<file path="src/rtl/alu_op_issuer.sv">
`default_nettype none
// ============================================================================
// Module  : alu_op_issuer
// Brief   : Command-side initiator for a SimpleALU-style ALU with a 4-entry
//           operand register file, fixed-latency or Ready-based completion.
// Revision: 1.0
// ============================================================================
module alu_op_issuer #(
    parameter int                         INPUT_BIT_WIDTH = 8,
    parameter int                         INSTR_BIT_WIDTH = 5,
    parameter int                         FIXED_LATENCY   = 2,
    parameter int                         DIV_TIMEOUT     = 32,
    parameter logic [INSTR_BIT_WIDTH-1:0] CODE_INSTR_NOP  = 5'b00000,
    parameter logic [INSTR_BIT_WIDTH-1:0] CODE_INSTR_DIV  = 5'b00100
) (
    input  logic                       Clk,
    input  logic                       ResetN,
    input  logic                       CmdValid,
    output logic                       CmdReady,
    input  logic [INSTR_BIT_WIDTH-1:0] CmdInstr,
    input  logic [1:0]                 CmdSrcA,
    input  logic [1:0]                 CmdSrcB,
    input  logic [1:0]                 CmdDst,
    input  logic                       LoadValid,
    input  logic [1:0]                 LoadAddr,
    input  logic [INPUT_BIT_WIDTH-1:0] LoadData,
    input  logic [1:0]                 ReadAddr,
    output logic [INPUT_BIT_WIDTH-1:0] ReadData,
    output logic [INSTR_BIT_WIDTH-1:0] AluInstruction,
    output logic [INPUT_BIT_WIDTH-1:0] AluInputA,
    output logic [INPUT_BIT_WIDTH-1:0] AluInputB,
    input  logic [INPUT_BIT_WIDTH-1:0] AluResultA,
    input  logic [INPUT_BIT_WIDTH-1:0] AluResultB,
    input  logic                       AluReady,
    output logic                       DoneValid,
    output logic [INPUT_BIT_WIDTH-1:0] DoneResult,
    output logic                       Busy,
    output logic                       Timeout
);

    localparam logic [8:0] c_fixed_latency = 9'(FIXED_LATENCY);
    localparam logic [8:0] c_div_timeout   = 9'(DIV_TIMEOUT);

    typedef enum logic [1:0] {
        ST_IDLE  = 2'd0,
        ST_ISSUE = 2'd1,
        ST_WAIT  = 2'd2,
        ST_WB    = 2'd3
    } state_t;

    state_t                       state_q, state_d;
    logic [INPUT_BIT_WIDTH-1:0]   regs_q [4];
    logic [INPUT_BIT_WIDTH-1:0]   regs_d [4];
    logic [INSTR_BIT_WIDTH-1:0]   instr_q, instr_d;
    logic [1:0]                   dst_q, dst_d;
    logic [INPUT_BIT_WIDTH-1:0]   op_a_q, op_a_d;
    logic [INPUT_BIT_WIDTH-1:0]   op_b_q, op_b_d;
    logic [7:0]                   cnt_q, cnt_d;
    logic [INPUT_BIT_WIDTH-1:0]   done_result_q, done_result_d;
    logic                         timeout_q, timeout_d;

    logic                         w_can_accept;
    logic                         w_accept;
    logic                         w_in_flight;
    logic                         w_is_div;
    logic [8:0]                   w_edge_num;
    logic                         w_sample;
    logic                         w_expire;

    always_comb begin
        w_can_accept = (state_q == ST_IDLE) || (state_q == ST_WB);
        w_accept     = CmdValid && w_can_accept;
        w_in_flight  = (state_q == ST_ISSUE) || (state_q == ST_WAIT);
        w_is_div     = (instr_q == CODE_INSTR_DIV);
        // Ordinal of the edge that ends the current cycle, counted from the accept edge.
        w_edge_num   = {1'b0, cnt_q} + 9'd1;
        w_sample     = 1'b0;
        w_expire     = 1'b0;
        if (w_in_flight) begin
            if (w_is_div) begin
                // Ready at the first post-accept edge may belong to a previous divide.
                w_sample = AluReady && (w_edge_num >= 9'd2);
                w_expire = !w_sample && (w_edge_num >= c_div_timeout);
            end else begin
                w_sample = (w_edge_num == c_fixed_latency);
            end
        end
    end

    always_comb begin
        state_d       = state_q;
        regs_d        = regs_q;
        instr_d       = instr_q;
        dst_d         = dst_q;
        op_a_d        = op_a_q;
        op_b_d        = op_b_q;
        cnt_d         = cnt_q;
        done_result_d = done_result_q;
        timeout_d     = timeout_q;

        case (state_q)
            ST_IDLE, ST_WB: begin
                state_d = w_accept ? ST_ISSUE : ST_IDLE;
            end
            ST_ISSUE, ST_WAIT: begin
                cnt_d   = cnt_q + 8'd1;
                state_d = (w_sample || w_expire) ? ST_WB : ST_WAIT;
            end
            default: state_d = ST_IDLE;
        endcase

        // Operands come from the current register contents, so a same-edge load is not bypassed.
        if (w_accept) begin
            instr_d = CmdInstr;
            dst_d   = CmdDst;
            op_a_d  = regs_q[CmdSrcA];
            op_b_d  = regs_q[CmdSrcB];
            cnt_d   = 8'd0;
        end

        if (LoadValid) begin
            regs_d[LoadAddr] = LoadData;
        end

        if (w_sample) begin
            regs_d[dst_q]  = AluResultA;
            done_result_d  = AluResultA;
            if (w_is_div) begin
                regs_d[dst_q + 2'd1] = AluResultB;
            end
        end

        if (w_expire) begin
            done_result_d = '0;
            timeout_d     = 1'b1;
        end
    end

    always_ff @(posedge Clk or negedge ResetN) begin
        if (!ResetN) begin
            state_q       <= ST_IDLE;
            for (int i = 0; i < 4; i++) begin
                regs_q[i] <= '0;
            end
            instr_q       <= CODE_INSTR_NOP;
            dst_q         <= 2'd0;
            op_a_q        <= '0;
            op_b_q        <= '0;
            cnt_q         <= 8'd0;
            done_result_q <= '0;
            timeout_q     <= 1'b0;
        end else begin
            state_q       <= state_d;
            for (int i = 0; i < 4; i++) begin
                regs_q[i] <= regs_d[i];
            end
            instr_q       <= instr_d;
            dst_q         <= dst_d;
            op_a_q        <= op_a_d;
            op_b_q        <= op_b_d;
            cnt_q         <= cnt_d;
            done_result_q <= done_result_d;
            timeout_q     <= timeout_d;
        end
    end

    always_comb begin
        CmdReady       = ResetN && w_can_accept;
        Busy           = w_in_flight;
        DoneValid      = (state_q == ST_WB);
        DoneResult     = done_result_q;
        Timeout        = timeout_q;
        ReadData       = regs_q[ReadAddr];
        AluInstruction = w_in_flight ? instr_q : CODE_INSTR_NOP;
        AluInputA      = w_in_flight ? op_a_q : '0;
        AluInputB      = w_in_flight ? op_b_q : '0;
    end

endmodule
`default_nettype wire

</file>
<file path="config.mk">
export PLATFORM = ihp-sg13g2
export DESIGN_NAME = alu_op_issuer
export DESIGN_NICKNAME = d
export VERILOG_FILES = /design/src/rtl/alu_op_issuer.sv
export SDC_FILE = /design/constraint.sdc
export NUM_CORES = 1
export LEC_CHECK = 0
export BUFFER_PORTS_ARGS = -buffer_cell sg13g2_buf_1
export CORE_MARGIN = 20
export CORE_UTILIZATION = 50
export DETAILED_ROUTE_END_ITERATION = 6
export PLACE_DENSITY = 0.7
export SYNTH_ARGS = -nofsm -noshare
export SYNTH_HDL_FRONTEND = slang
export SYNTH_SLANG_ARGS = --single-unit
</file>
<file path="constraint.sdc">
create_clock -name Clk -period 1.65 [get_ports Clk]
set_input_delay 0.2475 -clock Clk [delete_from_list [all_inputs] [get_ports Clk]]
set_output_delay 0.2475 -clock Clk [all_outputs]
set_load 0.05 [all_outputs]
</file>
; ---- Word level (Yosys, flattened, before mapping)
; Cells that the tools add are included.
[op_classes]
n_lt_le_gt_ge = 11
add_sub_neg = 3
n_eq_ne = 5
n_mux = 35
reduce_logical = 16
n_bitwise = 6
[op_table]
columns = cell, n
row1 = 2-to-1 mux 8 bit, 15
row2 = bitwise mux 32 bit, 3
row3 = 2-to-1 mux 32 bit, 3
row4 = binary-select mux 8 bit (select 2 bit), 3
row5 = demux 8 bit (select 2 bit), 3
row6 = >= comparator 3 bit (second input constant), 6
row7 = NOT 2 -> 3 bit, 6
row8 = adder 8 x 1 -> 9 bit (second input constant), 1
row9 = equality test 9 x 2 -> 1 bit (second input constant), 1
row10 = >= comparator 9 x 2 -> 1 bit (second input constant), 1
row11 = >= comparator 9 x 6 -> 1 bit (second input constant), 1
row12 = less-than comparator 3 x 1 -> 1 bit (second input constant), 3
row13 = adder 8 x 1 -> 8 bit (second input constant), 1
row14 = logical AND 1 bit, 7
row15 = 2-to-1 mux 1 bit, 6
row16 = equality test 5 x 3 -> 1 bit (second input constant), 1
row17 = 2-to-1 mux 5 bit, 1
row18 = equality test 2 bit (second input constant), 2
row19 = one-hot mux 2 bit (2 select lines), 1
row20 = nonzero test 2 bit, 2
row21 = OR reduction 2 bit, 2
row22 = logical OR 1 bit, 3
row23 = adder 2 x 1 -> 2 bit (second input constant), 1
row24 = equality test 2 x 1 -> 1 bit (second input constant), 1
row25 = 2 further kinds, 2
[word_totals]
regBits = 74
output_inout_bits = 41
input_bits = 44
wordCells = 88

; ---- Depth between registers and ports, before layout
; Gate-level depths: netlist of run 1.
[depth]
depth_word = 11
ltp_mapped = 9
mapped_depth_nobuf = 6

; ---- Worst setup path after synthesis of run 1
; Ideal clock, no wire load.
[synth_path]
path_kind = register -> register
start = reg cnt_q[0]
end = reg done_result_q[0] (netlist: DoneResult[0])
path_stages_with_launch = 10
path_buffers = 4
synth_period_minus_slack_ns = 1.332
t_arrival_ns = 1.210
setup_slack_ns = 0.318
t_required_ns = 1.528
setup_ns = 0.122
cell_sequence = dfrbpq_1 -> buf_8 -> and4_1 -> buf_8 -> and4_2 -> a21oi_2 -> o21ai_1 -> buf_8 -> buf_16 -> mux2_1
[synth_via]
elab_chain_cells = 8
elab_cells_between_ends = 13
classes_between = add/sub (1) / order compare (2) / eq/ne (1) / mux (5) / reduce/logical (4)
[synth_rtl]
columns = element, line_no
row1 = from (decl), 58  ; logic [7:0] cnt_q, cnt_d;
row2 = from (signal assigned), 161  ; cnt_q <= cnt_d;
row3 = adder 8 x 1 -> 9 bit *, 76  ; w_edge_num = {1'b0, cnt_q} + 9'd1;
row4 = >= comparator 9 x 2 -> 1 bit, 82  ; w_sample = AluReady && (w_edge_num >= 9'd2);
row5 = logical AND 1 bit, 82
row6 = zero test 1 bit, 83  ; w_expire = !w_sample && (w_edge_num >= c_div_timeout);
row7 = logical AND 1 bit, 83
row8 = 2-to-1 mux 1 bit, 80  ; if (w_is_div) begin
row9 = 2-to-1 mux 1 bit, 79  ; if (w_in_flight) begin
row10 = 2-to-1 mux 8 bit / nonzero test 2 bit (equally long branches), n/a
row11 = to (signal assigned), 162  ; done_result_q <= done_result_d;
row12 = to (decl), 59  ; logic [INPUT_BIT_WIDTH-1:0] done_result_q, done_result_d;
; Mark *: on every way between the ends. The rest lies on a longest branch, timed or not.
; A chain may end at the register's enable or synchronous reset.

; ---- Final worst setup path of run 1
[layout_path]
start = reg cnt_q[2]
end = reg done_result_q[6] (netlist: DoneResult[6])
; Same word-level chain as after synthesis.

==> results.sh, run 1 <==
export IMPL_outcome="complete, but fails checks"
export IMPL_violations="max-fanout violations"
export IMPL_finalWirelength_um=18700
export IMPL_finalMaxSlewViolations=0
export IMPL_cts_tree="built"
export IMPL_layout_common_cells="buf_1 (122), dfrbpq_1 (74), nor2_1 (71), mux2_1 (71), a221oi_1 (32)"
export IMPL_die_h_um=175
export IMPL_cp_data_arrival_time_ns=1.79
export IMPL_max_slew_margin_rel_pct=77.5
export IMPL_setup_viol=0
export IMPL_num_tap_cells=0
export IMPL_row_count=34
export IMPL_syn_inst=490
export IMPL_ys_warnings_count=1
export IMPL_syn_avg_cell_area_um2=18.5
export IMPL_final_cell_area_um2=10000
export IMPL_areaGrowthSynthToFinish_pct=10.2
export IMPL_cts_sinks=74
export IMPL_die_w_um=175
export IMPL_drv_fanout=1
export IMPL_rsz0062_at_grt="no"
export IMPL_cts_buffer_depth=2
export IMPL_io_pins=85
export IMPL_design_die_area_um2=30500
export IMPL_fin_nets=655
export IMPL_drive_gt1_share_pct=9.11
export IMPL_cp_start_kind="register"
export IMPL_drv_cap=0
export IMPL_dpl_instance_area_um2=9530
export IMPL_grt_max_degree=17
export IMPL_power_density_nw_per_um2=853
export IMPL_fmax_mhz=640
export IMPL_worstSetupPathType="register to register"
export IMPL_netlist_area_um2=9080
export IMPL_cts_setup_buffers=0
export IMPL_start_util_pct=52.6
export IMPL_tns_ns=0
export IMPL_drc=0
export IMPL_hpwl_um=14900
export IMPL_gp_congestion=0.522
export IMPL_peakVddDrop_v=0.00763
export IMPL_path_max_fanout=8
export IMPL_wl_metal4_um=576
export IMPL_crit_path_end_kind="register"
export IMPL_fillers=921
export IMPL_p_leak_uw=0.509
export IMPL_root_buffer="buf_4"
export IMPL_drt_iter0_drc=165
export IMPL_insertion_delay_ns=0.34
export IMPL_tightest_slew_ns=0.563
export IMPL_cts_made_buffers=17
export IMPL_crit_required_ns=1.88
export IMPL_hold_slack_ns=0.0902
export IMPL_cts_hold_buffers=0
export IMPL_fin_crit_sh_pct=94.7
export IMPL_dr_pass1_iters=4
export IMPL_portBuffers=84
export IMPL_skew_ns=0.00607
export IMPL_antenna_found_initial=0
export IMPL_metal2_length_um=9060
export IMPL_synth_seq_area_share_pct=39.9
export IMPL_via_per_inst=6.71
export IMPL_layout_commonest_cell="buf_1"
export IMPL_num_antenna_cells=0
export IMPL_synth_net_count=534
export IMPL_grt_pass1_vias=4257
export IMPL_p_total_uw=8530
export IMPL_ant_nets=0
export IMPL_wire_per_inst_um=30.4
export IMPL_hold_viol=0
export IMPL_grt_pass1_wl_um=28700
export IMPL_grt_use_total_pct=8.35
export IMPL_hold_class="primary input to register"
export IMPL_coreArea_um2=17300
export IMPL_cts_max_level=4
export IMPL_synth_seq_cells=74
export IMPL_vias=4126
export IMPL_netlist_cell_type_count=32
export IMPL_clk_pin_slew_worst_paths_ns=0.03
export IMPL_dr_wl_metal3_um=9070
export IMPL_overflow=0
export IMPL_layout_min_cycle_time_ns=1.56
==> power breakdown <==
group | total (µW) | internal, µW | switching, µW
logic | 3700 | 1490 | 2200
registers | 3600 | 3300 | 305
clock network | 1240 | 742 | 493
total | 8530 | 5540 | 3000
==> per-stage QoR <==
| stage | utilization, % | worst slack (ns) | instances |
|---|---|---|---|
| after floorplan | - | 0.318 | 490 |
| after global placement | 55.2 | 0.131 | 592 |
| after detailed placement | 55.2 | 0.0930 | 592 |
| after CTS | 57.8 | 0.000150 | 615 |
| after global routing | 57.9 | 0.00605 | 615 |
| final | 57.9 | 0.0877 | 615 |
==> worst max-delay path: stages, from the launching register on <==
cell and delay, ns:
dfrbpq_1 0.23, and4_1 0.25, a21oi_1 0.09, or4_1 0.21, o21ai_1 0.17, buf_1 0.20, buf_8 0.13, mux2_1 0.16
==> state kept, by name, indices dropped and copies added, names as in the netlist <==
signal	flops
DoneResult	8
cnt_q	8
op_a_q	8
dst_q	2
instr_q	5
op_b_q	8
Timeout	1
regs_q	32
state_q	2
==> logic make-up (layout without fill, tap and decap cells) <==
kind of cell / count (synthesis) / count (layout) / synth area share, %
buf+inv: 67 / 192 / 8.79
xor+xnor: 3 / 3 / 0.479
mux: 95 / 95 / 24.3
compound gates: 84 / 84 / 10.4
simple gates: 167 / 167 / 16.1
flops: 74 / 74 / 39.9
==> area by class of cell <==
| cell class | instances | area (µm²) | share of cell area (%) |
|---|---|---|---|
| Multi-Input combinational cell | 349 | 4660 | 46.6 |
| Sequential cell | 74 | 3630 | 36.2 |
| Timing Repair Buffer | 156 | 1220 | 12.2 |
| Clock buffer | 17 | 392 | 3.92 |
| Inverter | 13 | 72.6 | 0.725 |
| Clock inverter | 6 | 32.7 | 0.326 |
==> metal layers <==
| layer | share of wire, % | vias up | global-route usage (%) |
|---|---|---|---|
| Metal5 | 0 | - | 0 |
| Metal4 | 3.1 | 0 | 0 |
| Metal3 | 48 | 100 | 14.1 |
| Metal2 | 48 | 1903 | 19.9 |
| Metal1 | - | 2123 | - |
==> Yosys cell counts, drive strengths merged <==
cell type / instances / area share (%)
a21o: 1 / 0.14
a21oi: 20 / 2.1
a221oi: 32 / 5.1
a22oi: 1 / 0.12
and2: 25 / 2.5
and4: 3 / 0.50
buf: 54 / 8.0
dfrbpq: 74 / 40
inv: 13 / 0.78
mux2: 71 / 14
mux4: 24 / 10
nand2: 9 / 0.72
nand2b: 1 / 0.10
nand3: 12 / 1.2
nand3b: 3 / 0.42
nand4: 18 / 2.2
nor2: 71 / 5.7
nor2b: 8 / 0.80
nor3: 4 / 0.40
nor4: 2 / 0.48
o21ai: 30 / 3.0
or2: 9 / 0.90
or3: 1 / 0.14
or4: 1 / 0.16
xnor2: 2 / 0.32
xor2: 1 / 0.16
==> worst paths after layout <==
path                                                   to  cells after the start  slack, ns                 start
worst max-delay path            DoneResult[6]$_DFFE_PN0P_                      7       0.09  cnt_q[2]$_DFFE_PN0P_
max in group asynchronous          instr_q[3]$_DFFE_PN0P_                      3       0.92                ResetN
worst min register to register        Timeout$_DFFE_PN0P_                      1       0.31   Timeout$_DFFE_PN0P_
min in group asynchronous            regs_q[14]$_DFF_PN0_                      2       0.32                ResetN
worst max register to register  DoneResult[6]$_DFFE_PN0P_                      7       0.09  cnt_q[2]$_DFFE_PN0P_
worst min-delay path                 dst_q[1]$_DFFE_PN0P_                      2       0.09             CmdDst[1]
==> repair_timing <==
action | 4_1_cts | 5_1_grt
setup endpoints to repair | 21 | 30
gates resized for setup | 16 | 11
pin swaps | 0 | 0
Power figures use the tool's default switching activity.
==> run 2, diff against run 1 <==
- clock period: 1.65 -> 1.9 ns (I/O delays scaled with it)
==> results.sh, run 2 (synthesis results as in run 1) <==
export IMPL_fin_crit_sh_pct=91.3
export IMPL_regArea_um2=3630
export IMPL_die_h_um=175
export IMPL_crit_top_cell="buf_1"
export IMPL_wire_per_inst_um=30.1
export IMPL_row_count=34
export IMPL_num_tap_cells=0
export IMPL_grt_use_total_pct=8.15
export IMPL_vias=4089
export IMPL_overflow=0
export IMPL_drt_iter0_drc=257
export IMPL_drv_cap=0
export IMPL_post_place_ws_ns=0.263
export IMPL_peakVddDrop_v=0.00879
export IMPL_final_util_pct=57.2
export IMPL_design_die_area_um2=30500
export IMPL_root_buffer="buf_4"
export IMPL_hold_class="primary input to register"
export IMPL_cts_max_level=4
export IMPL_clk_pin_slew_worst_paths_ns=0.03
export IMPL_cts_sinks=74
export IMPL_finalMaxSlewViolations=0
export IMPL_setup_viol=0
export IMPL_crit_path_end_kind="output port"
export IMPL_skew_ns=0.00505
export IMPL_worstPathCellList="xnor2_1, inv_1, buf_2, buf_1, and2_1, buf_1"
export IMPL_cts_tree="built"
export IMPL_finalWirelength_um=18300
export IMPL_ant_nets=0
export IMPL_cp_data_arrival_time_ns=1.45
export IMPL_coreArea_um2=17300
export IMPL_cts_made_buffers=17
export IMPL_cts_hold_buffers=0
export IMPL_hold_viol=0
export IMPL_dr_pass1_iters=4
export IMPL_p_leak_uw=0.511
export IMPL_grt_pass1_vias=4262
export IMPL_drv_fanout=1
export IMPL_regMostFlops="regs_q"
export IMPL_crit_required_ns=1.62
export IMPL_metal2_length_um=9000
export IMPL_dr_wl_metal3_um=8890
export IMPL_num_antenna_cells=0
export IMPL_cp_start_kind="register"
export IMPL_tns_ns=0
export IMPL_cts_buffer_depth=2
export IMPL_start_util_pct=52.6
export IMPL_path_buf_inv=4
export IMPL_die_w_um=175
export IMPL_multi_input_area_um2=4660
export IMPL_r2r_slack_ns=0.24
export IMPL_final_cell_area_um2=9870
export IMPL_fmax_mhz=576
export IMPL_drive_gt1_share_pct=4.78
export IMPL_power_density_nw_per_um2=737
export IMPL_largest_reg_flops=32
export IMPL_hpwl_um=14800
export IMPL_layout_min_cycle_time_ns=1.74
export IMPL_areaGrowthSynthToFinish_pct=8.71
export IMPL_hold_slack_ns=0.138
export IMPL_layout_setup_ws_ns=0.164
export IMPL_fillers=938
export IMPL_reg2regPathDepth=7
export IMPL_insertion_delay_ns=0.34
export IMPL_gp_congestion=0.522
export IMPL_post_cts_resize_count=0
export IMPL_cpLargestDelayFamily="buffers and inverters"
export IMPL_wl_metal4_um=380
export IMPL_worstSetupPathType="register to output port"
export IMPL_drc=0
export IMPL_critPathSlowestCell="buf_1"
export IMPL_outcome="complete, but fails checks"
export IMPL_antenna_found_initial=0
export IMPL_layout_common_cells="buf_1 (140), dfrbpq_1 (74), nor2_1 (71), mux2_1 (71), a221oi_1 (32)"
export IMPL_cts_setup_buffers=0
export IMPL_rsz0062_at_grt="no"
export IMPL_grt_max_degree=17
export IMPL_tightest_slew_ns=0.520
export IMPL_critPathMaxStageDelay_ns=0.20
export IMPL_io_pins=85
export IMPL_dpl_instance_area_um2=9440
export IMPL_worst_path_stages=6
export IMPL_path_max_fanout=8
export IMPL_max_slew_margin_rel_pct=79.2
export IMPL_violations="max-fanout violations"
export IMPL_layout_commonest_cell="buf_1"
export IMPL_portBuffers=84
export IMPL_grt_pass1_wl_um=28400
export IMPL_fin_nets=647
export IMPL_whs_path_depth=2
export IMPL_via_per_inst=6.74
==> run 2: routing by layer <==
layer   part of all wire, %  global-route usage, %  vias up
Metal2                   49                   19.3     1902
Metal1                    -                      -     2104
Metal4                  2.1                      0        0
Metal3                   49                   13.9       83
Metal5                    0                      0        -
==> run 2: layout make-up <==
type                       count  area share, %
timing repair buffer         148           11.1
inverter                      13          0.717
multi-input combinational    349           47.2
sequential                    74           36.7
clock inverter                 6          0.331
clock buffer                  17           3.97
==> run 2: final timing paths <==
path / from / endpoint
setup / recovery: state_q[0]$_DFF_PN0_ / AluInputB[3]
hold / removal: CmdDst[0] / dst_q[0]$_DFFE_PN0P_
setup reg to reg: cnt_q[0]$_DFFE_PN0P_ / regs_q[14]$_DFF_PN0_
hold reg to reg: Timeout$_DFFE_PN0P_ / Timeout$_DFFE_PN0P_
max in group asynchronous: ResetN / regs_q[1]$_DFF_PN0_
min in group asynchronous: ResetN / regs_q[3]$_DFF_PN0_
==> run 2: stage by stage <==
stage | total power, µW | cells
floorplan | 5740 | 490
global placement | 6110 | 584
detailed placement | 6200 | 584
CTS | 7280 | 607
global route | 7640 | 607
finish | 7270 | 607
==> run 2: power by group <==
part	total [µW]	internal (µW)	switching (µW)
clock	1060	644	421
sequential	3150	2870	280
combinational	3060	1200	1860
==> run 3, diff against run 2 <==
- clock period: 1.9 -> 2.1 ns (I/O delays scaled with it)
==> results.sh, run 3 (synthesis results as in run 1) <==
export IMPL_max_slew_margin_rel_pct=78.5
export IMPL_layout_min_cycle_time_ns=1.82
export IMPL_crit_required_ns=1.78
export IMPL_drv_fanout=1
export IMPL_cts_max_level=4
export IMPL_final_cells=605
export IMPL_layout_common_cells="buf_1 (142), dfrbpq_1 (74), nor2_1 (71), mux2_1 (71), a221oi_1 (32)"
export IMPL_gp_congestion=0.528
export IMPL_outcome="complete, but fails checks"
export IMPL_hold_class="primary input to register"
export IMPL_coreArea_um2=17300
export IMPL_placed_cells=582
export IMPL_drt_iter0_drc=232
export IMPL_setup_viol=0
export IMPL_worstPathCellList="xnor2_1, inv_1, buf_1, buf_1, and2_1, buf_1"
export IMPL_root_buffer="buf_4"
export IMPL_power_density_nw_per_um2=669
export IMPL_crit_top_cell="buf_1"
export IMPL_cts_sinks=74
export IMPL_fin_crit_sh_pct=86.4
export IMPL_tns_ns=0
export IMPL_hold_slack_ns=0.166
export IMPL_cts_tree="built"
export IMPL_cts_setup_buffers=0
export IMPL_hpwl_um=15200
export IMPL_post_cts_resize_count=0
export IMPL_drc=0
export IMPL_cp_data_arrival_time_ns=1.50
export IMPL_num_tap_cells=0
export IMPL_drive_gt1_share_pct=4.13
export IMPL_grt_max_degree=17
export IMPL_p_leak_uw=0.521
export IMPL_layout_commonest_cell="buf_1"
export IMPL_start_util_pct=52.6
export IMPL_crit_path_end_kind="output port"
export IMPL_areaGrowthSynthToFinish_pct=8.41
export IMPL_grt_use_total_pct=8.40
export IMPL_critPathMaxStageDelay_ns=0.22
export IMPL_regMostFlops="regs_q"
export IMPL_cp_start_kind="register"
export IMPL_tightest_slew_ns=0.539
export IMPL_portBuffers=84
export IMPL_die_h_um=175
export IMPL_grt_pass1_vias=4283
export IMPL_cts_buffer_depth=2
export IMPL_largest_reg_flops=32
export IMPL_violations="max-fanout violations"
export IMPL_grt_pass1_wl_um=29000
export IMPL_hold_viol=0
export IMPL_overflow=0
export IMPL_io_pins=85
export IMPL_num_antenna_cells=0
export IMPL_dr_pass1_iters=4
export IMPL_antenna_found_initial=0
export IMPL_worstSetupPathType="register to output port"
export IMPL_peakVddDrop_v=0.00481
export IMPL_ant_nets=0
export IMPL_vias=4119
export IMPL_fmax_mhz=551
export IMPL_cts_hold_buffers=0
export IMPL_cts_made_buffers=17
export IMPL_rsz0062_at_grt="no"
export IMPL_finalMaxSlewViolations=0
export IMPL_fillers=914
export IMPL_path_max_fanout=8
export IMPL_drv_cap=0
export IMPL_design_die_area_um2=30500
export IMPL_path_buf_inv=4
export IMPL_p_total_uw=6580
export IMPL_via_per_inst=6.81
export IMPL_wire_per_inst_um=31.1
export IMPL_finalWirelength_um=18800
export IMPL_skew_ns=0.00452
export IMPL_die_w_um=175
export IMPL_fin_nets=645
export IMPL_critPathSlowestCell="buf_1"
export IMPL_row_count=34
export IMPL_insertion_delay_ns=0.34
export IMPL_cpLargestDelayFamily="buffers and inverters"
export IMPL_clk_pin_slew_worst_paths_ns=0.03
run 3: cell type report:
type | count | area (µm²) | area share, %
Clock buffer | 17 | 392 | 3.98
Inverter | 13 | 70.8 | 0.719
Clock inverter | 6 | 32.7 | 0.332
Multi-Input combinational cell | 349 | 4660 | 47.3
Timing Repair Buffer | 146 | 1070 | 10.8
Sequential cell | 74 | 3630 | 36.8
run 3: per-layer routing:
metal   part of all wire, %  vias up  wire length [µm]  global-route usage [%]
Metal5                 0.69        -               130                   0.195
Metal4                  3.4        8               641                   0.236
Metal1                    -     2110                 -                       -
Metal3                   47      137              8860                    13.7
Metal2                   49     1864              9160                    20.2
run 3: stage by stage:
step           instance area [µm²]  utilization, %  worst slack [ns]
2_1_floorplan                 9080               -             0.721
4_1_cts                       9850            57.0             0.240
6_report                      9850            57.0             0.285
3_5_place_dp                  9420            54.5             0.432
3_3_place_gp                  9420            54.5             0.517
5_1_grt                       9850            57.0            0.0985
run 3: worst paths after layout:
check                      cells past startpoint                     end  slack (ns)                   start
setup / recovery                               6            AluInputA[6]        0.28    state_q[0]$_DFF_PN0_
hold / removal                                 2  instr_q[2]$_DFFE_PN0P_        0.17             CmdInstr[2]
setup reg to reg                               7    regs_q[22]$_DFF_PN0_        0.38  instr_q[3]$_DFFE_PN0P_
hold reg to reg                                1     Timeout$_DFFE_PN0P_        0.31     Timeout$_DFFE_PN0P_
max in group asynchronous                      3  instr_q[1]$_DFFE_PN0P_        1.27                  ResetN
min in group asynchronous                      2    regs_q[29]$_DFF_PN0_        0.43                  ResetN
run 3: power breakdown:
group          total (µW)  internal [µW]  switching, µW
sequential           2850           2590            252
combinational        2770           1070           1700
clock                 968            583            385
total                6580           4250           2330
